### src/rtl/router_switch_ctrl.sv
// Switch-allocation controller for the 5-port XY mesh router: round-robin header arbitration,
// XY route computation, output allocation/release. Optional per-output grant counters via ROUTER_GRANT_CNT_EN.
module router_switch_ctrl #(
    parameter int unsigned NPORT      = 5,
    parameter int unsigned FLIT_WIDTH = 16,
    parameter logic [7:0]  ADDRESS    = 8'h00
) (
    input  logic                        clock,
    input  logic                        reset,
    input  logic [NPORT-1:0]            h,
    input  logic [NPORT*FLIT_WIDTH-1:0] header,
    input  logic [NPORT-1:0]            sender,
    output logic [NPORT-1:0]            ack_h,
    output logic [NPORT*3-1:0]          mux_in,
    output logic [NPORT*3-1:0]          mux_out,
    output logic [NPORT-1:0]            free
`ifdef ROUTER_GRANT_CNT_EN
    ,
    output logic [NPORT*16-1:0]         grant_cnt
`endif
);

    localparam int unsigned PW = 3;
    localparam int unsigned CW = 16;

    localparam logic [PW-1:0] P_EAST  = PW'(0);
    localparam logic [PW-1:0] P_WEST  = PW'(1);
    localparam logic [PW-1:0] P_NORTH = PW'(2);
    localparam logic [PW-1:0] P_SOUTH = PW'(3);
    localparam logic [PW-1:0] P_LOCAL = PW'(4);

    localparam logic [3:0] LX = ADDRESS[7:4];
    localparam logic [3:0] LY = ADDRESS[3:0];

    typedef enum logic [1:0] {S_IDLE, S_ARB, S_ROUTE, S_GRANT} state_t;

    state_t               state_q, state_d;
    logic [PW-1:0]        ptr_q, ptr_d;
    logic [PW-1:0]        sel_q, sel_d;
    logic [PW-1:0]        dir_q, dir_d;
    logic [7:0]           hdr_q, hdr_d;
    logic [NPORT-1:0]     ack_q, ack_d;
    logic [NPORT-1:0]     free_q, free_d;
    logic [NPORT*PW-1:0]  mux_in_q, mux_in_d;
    logic [NPORT*PW-1:0]  mux_out_q, mux_out_d;
    logic [NPORT-1:0]     sender_q;
`ifdef ROUTER_GRANT_CNT_EN
    logic [NPORT*CW-1:0]  cnt_q, cnt_d;
`endif

    logic [NPORT-1:0]     elig;
    logic                 arb_found;
    logic [PW-1:0]        arb_sel;
    logic [PW-1:0]        arb_idx;
    logic [PW-1:0]        route_dir;
    logic [7:0]           dest [NPORT];
    logic                 unused_hdr;

    assign elig       = h & ~sender;
    assign unused_hdr = ^header;

    for (genvar g = 0; g < NPORT; g++) begin : g_dest
        assign dest[g] = header[g*FLIT_WIDTH +: 8];
    end

    // Round-robin: first eligible input after the pointer, wrapping modulo NPORT
    always_comb begin
        arb_found = 1'b0;
        arb_sel   = ptr_q;
        arb_idx   = '0;
        for (int unsigned k = 1; k <= NPORT; k++) begin
            arb_idx = PW'((32'(ptr_q) + k) % NPORT);
            if (!arb_found && elig[arb_idx]) begin
                arb_found = 1'b1;
                arb_sel   = arb_idx;
            end
        end
    end

    // XY dimension-order routing on the latched destination
    always_comb begin
        route_dir = P_LOCAL;
        if (hdr_q[7:4] > LX)      route_dir = P_EAST;
        else if (hdr_q[7:4] < LX) route_dir = P_WEST;
        else if (hdr_q[3:0] > LY) route_dir = P_NORTH;
        else if (hdr_q[3:0] < LY) route_dir = P_SOUTH;
    end

    always_comb begin
        state_d   = state_q;
        ptr_d     = ptr_q;
        sel_d     = sel_q;
        dir_d     = dir_q;
        hdr_d     = hdr_q;
        ack_d     = '0;
        free_d    = free_q;
        mux_in_d  = mux_in_q;
        mux_out_d = mux_out_q;
`ifdef ROUTER_GRANT_CNT_EN
        cnt_d     = cnt_q;
`endif

        // Tail sent: release whatever output this input was last connected to
        for (int unsigned i = 0; i < NPORT; i++) begin
            if (sender_q[i] && !sender[i]) begin
                free_d[mux_out_q[i*PW +: PW]] = 1'b1;
            end
        end

        case (state_q)
            S_IDLE: begin
                if (|elig) state_d = S_ARB;
            end
            S_ARB: begin
                if (arb_found) begin
                    sel_d   = arb_sel;
                    hdr_d   = dest[arb_sel];
                    state_d = S_ROUTE;
                end else begin
                    state_d = S_IDLE;
                end
            end
            S_ROUTE: begin
                dir_d   = route_dir;
                state_d = S_GRANT;
            end
            S_GRANT: begin
                if (free_q[dir_q]) begin
                    free_d[dir_q]                     = 1'b0;
                    mux_in_d[32'(dir_q)*PW +: PW]     = sel_q;
                    mux_out_d[32'(sel_q)*PW +: PW]    = dir_q;
                    ack_d[sel_q]                      = 1'b1;
`ifdef ROUTER_GRANT_CNT_EN
                    cnt_d[32'(dir_q)*CW +: CW] = cnt_q[32'(dir_q)*CW +: CW] + CW'(1);
`endif
                end
                ptr_d   = sel_q;
                state_d = S_IDLE;
            end
            default: state_d = S_IDLE;
        endcase
    end

    always_ff @(posedge clock) begin
        if (reset) begin
            state_q   <= S_IDLE;
            ptr_q     <= P_LOCAL;
            sel_q     <= '0;
            dir_q     <= '0;
            hdr_q     <= '0;
            ack_q     <= '0;
            free_q    <= '1;
            mux_in_q  <= '0;
            mux_out_q <= '0;
            sender_q  <= '0;
`ifdef ROUTER_GRANT_CNT_EN
            cnt_q     <= '0;
`endif
        end else begin
            state_q   <= state_d;
            ptr_q     <= ptr_d;
            sel_q     <= sel_d;
            dir_q     <= dir_d;
            hdr_q     <= hdr_d;
            ack_q     <= ack_d;
            free_q    <= free_d;
            mux_in_q  <= mux_in_d;
            mux_out_q <= mux_out_d;
            sender_q  <= sender;
`ifdef ROUTER_GRANT_CNT_EN
            cnt_q     <= cnt_d;
`endif
        end
    end

    assign ack_h   = ack_q;
    assign free    = free_q;
    assign mux_in  = mux_in_q;
    assign mux_out = mux_out_q;
`ifdef ROUTER_GRANT_CNT_EN
    assign grant_cnt = cnt_q;
`endif

endmodule
### config.mk
export PLATFORM = ihp-sg13g2
export DESIGN_NAME = router_switch_ctrl
export DESIGN_NICKNAME = d
export VERILOG_FILES = /design/src/rtl/router_switch_ctrl.sv
export SDC_FILE = /design/constraint.sdc
export NUM_CORES = 1
export LEC_CHECK = 0
export ABC_AREA = 1
export ABC_CLOCK_PERIOD_IN_PS = 2350
export BUFFER_PORTS_ARGS = -buffer_cell sg13g2_buf_2
export CORE_ASPECT_RATIO = 0.6
export CORE_UTILIZATION = 49
export CTS_CLUSTER_SIZE = 4
export DETAILED_ROUTE_END_ITERATION = 6
export GPL_TIMING_DRIVEN = 1
export PLACE_DENSITY = 0.78
export SYNTH_ARGS = -nofsm -noshare
export SYNTH_HDL_FRONTEND = slang
export SYNTH_SLANG_ARGS = --single-unit
export TNS_END_PERCENT = 5
### constraint.sdc
create_clock -name clock -period 2.35 [get_ports clock]
set_input_delay 0.235 -clock clock [delete_from_list [all_inputs] [get_ports clock]]
set_output_delay 0.235 -clock clock [all_outputs]
set_load 0.01 [all_outputs]
==> out/metrics.cfg <==
[global_routing]
grt_pass1_wl_um=21600
grt_usage_pct=8.06
grt_max_degree=9
antenna_found_initial=0
grt_pass1_vias=3617
grt-ovfl-total=0

[cts]
clockBufferDepth=2
htreeDepth=3
clock_latency_ns=0.17
cts_inserted_buffers=9
cts_tree=built
path_clk_slew_ns=0.03
clock-root-buffer=buf_8
cts_hold_buffers=0
clock_sinks=52

[cells_and_area]
layout_commonest_cell=nand2_1
fin_nets=756
utilization_pct=63.6
fillers=692
layoutNonFillerInstCount=666
area_growth_pct=21.7
final_cell_mix=nand2_1, buf_2, inv_1
antenna_cells=0
drive_gt1_share_pct=19.4

[route]
vias=3609
wl_per_cell_um=20.8
drtAntennaViolNets=0
drtPass1Iterations=4
drc_errors=0
dr.first_iter.drc_count=184
viasPerCell=5.42
wl_um=13800

[sta]
slew_violations=0
fin_tns_setup_ns=0
finClkSkew_ns=0.00382
tightest_slew_ns=0.404
setup_violations=0
min_period_over_period_pct=91.4
finalCriticalPeriod_ns=2.15
drv_fanout=0
max_slew_margin_pct=83.9
setup_ws_ns=0.202
fmax_mhz=465
hold_viol=0

[logic_synthesis]
yosys.cell_types.count=31
synthFlopType=dfrbpq_1
yosysTopAreaCell=dfrbpq_1
syn_inst=511
synth_area_mm2=0.00636
yosysWarnings=1
ys_seq_area_share_pct=40.0
synth.avg_cell_area_um2=12.5
synth.top_cell.area_share_pct=40.0
synth-seq-cells=52
yosys-top-cells-area=dfrbpq_1, nand2_1, nand3_1, inv_1, a21oi_1

[placement]
place_ws_ns=0.0654
dpl.hpwl_um=11500
placed_cells=640
portBuffers=80
place_congestion=0.528

[floorplan]
design.core.area_mm2=0.0122
row_count=22
design.die.area_mm2=0.0225
start_util_pct=52.3
die_width_um=182
io_pins=132
die_h_um=123
n_tap_cell=0

[hold_path]
hp-class=in2reg

[worst_setup_path]
required_ns=2.40
cp-start-kind=register
crit_path_end_kind=register
critPathMaxFanout=8
arrival_ns=2.20
path_class=reg2reg

[outcome]
status=complete, no violations

[power]
ir_worst_vdd_mv=11.0
power_density_mw_per_mm2=487
leakagePower_uw=0.306

[job]
max-cap-violations=0

==> cell families after synthesis <==
| group | Yosys count | share of synthesized area, % |
|---|---|---|
| and+or+nand+nor | 259 | 34.3 |
| buffers and inverters | 109 | 11.4 |
| AOI/OAI and AO/OA | 86 | 13.3 |
| DFF | 52 | 40.0 |
| xor gates and xnor gates | 3 | 0.684 |
| other | 2 | 0.228 |
==> where the power goes <==
group / total, µW / internal (µW) / switching, µW
logic: 1870 / 713 / 1150
registers: 1410 / 1340 / 68.1
clock network: 502 / 287 / 215
==> registers in the layout (all words and copies together) (netlist names) <==
register	cells
ack_h	5
dir_q	2
free	5
hdr_q	8
mux_in	9
mux_out	10
ptr_q	3
sel_q	3
sender_q	5
state_q	2
==> Yosys cell counts, drive strengths merged, types with 2 or more instances <==
master,count
nand2,101
inv,75
nand3,72
dfrbpq,52
a21oi,48
nor2,37
buf,34
o21ai,34
nand2b,16
nor3,13
nor2b,11
nand4,4
a21o,3
nor4,3
xnor2,2
==> metrics by stage <==
stage	power, µW	hold slack, ns	area (µm²)
final	3770	0.227	7740
after global placement	3070	0.261	7380
after global routing	4080	0.230	7740
after CTS	3640	0.224	7620
after detailed placement	3130	0.278	7380
after floorplan	2770	0.249	6810
==> routing by layer <==
metal | vias up | track usage (%) | routed length [µm]
Metal5 | - | 0 | 43
Metal4 | 7 | 0.0998 | 287
Metal3 | 85 | 14.6 | 6780
Metal2 | 1599 | 17.8 | 6710
Metal1 | 1918 | - | -
==> what timing repair did <==
item,CTS,global route
gates resized for setup,0,12
setup endpoints to repair,0,8
setup buffers,0,13
==> cell type report <==
cell class              instances  area (µm²)  area share (%)
clock buffers                   9         212            2.74
clock inverters                 4        21.8           0.281
inverters                      75         415            5.37
multi-input cells             348        3090            39.9
flip-flops and latches         52        2550            33.0
tie cells                      63         457            5.90
repair buffers                115         994            12.8
==> critical path: stages (launching register included) <==
cell and delay [ns]:
dfrbpq_2 0.25, inv_4 0.07, nand2_2 0.07, nand2_1 0.11, nor2_1 0.14, inv_2 0.08, nand2_2 0.06, nand2_1 0.06
nand3_1 0.04, nand2_1 0.07, nand2_1 0.05, nand2_2 0.09, nor3_2 0.15, buf_1 0.11, inv_1 0.04, nor2_1 0.10
inv_1 0.06, nand2_2 0.05, buf_2 0.13, nand3_1 0.10, nand3_1 0.06, nand2_1 0.08, a21oi_2 0.06
==> final timing paths <==
path | startpoint | to | slack (ns) | cells after the start
setup / recovery | ptr_q[2] | hdr_q[2] | 0.20 | 22
hold / removal | reset | ack_h[1] | 0.23 | 2
setup reg to reg | ptr_q[2] | hdr_q[2] | 0.20 | 22
hold reg to reg | free[3] | free[3] | 0.28 | 1
Note: power is estimated with default switching activity, not from simulation.
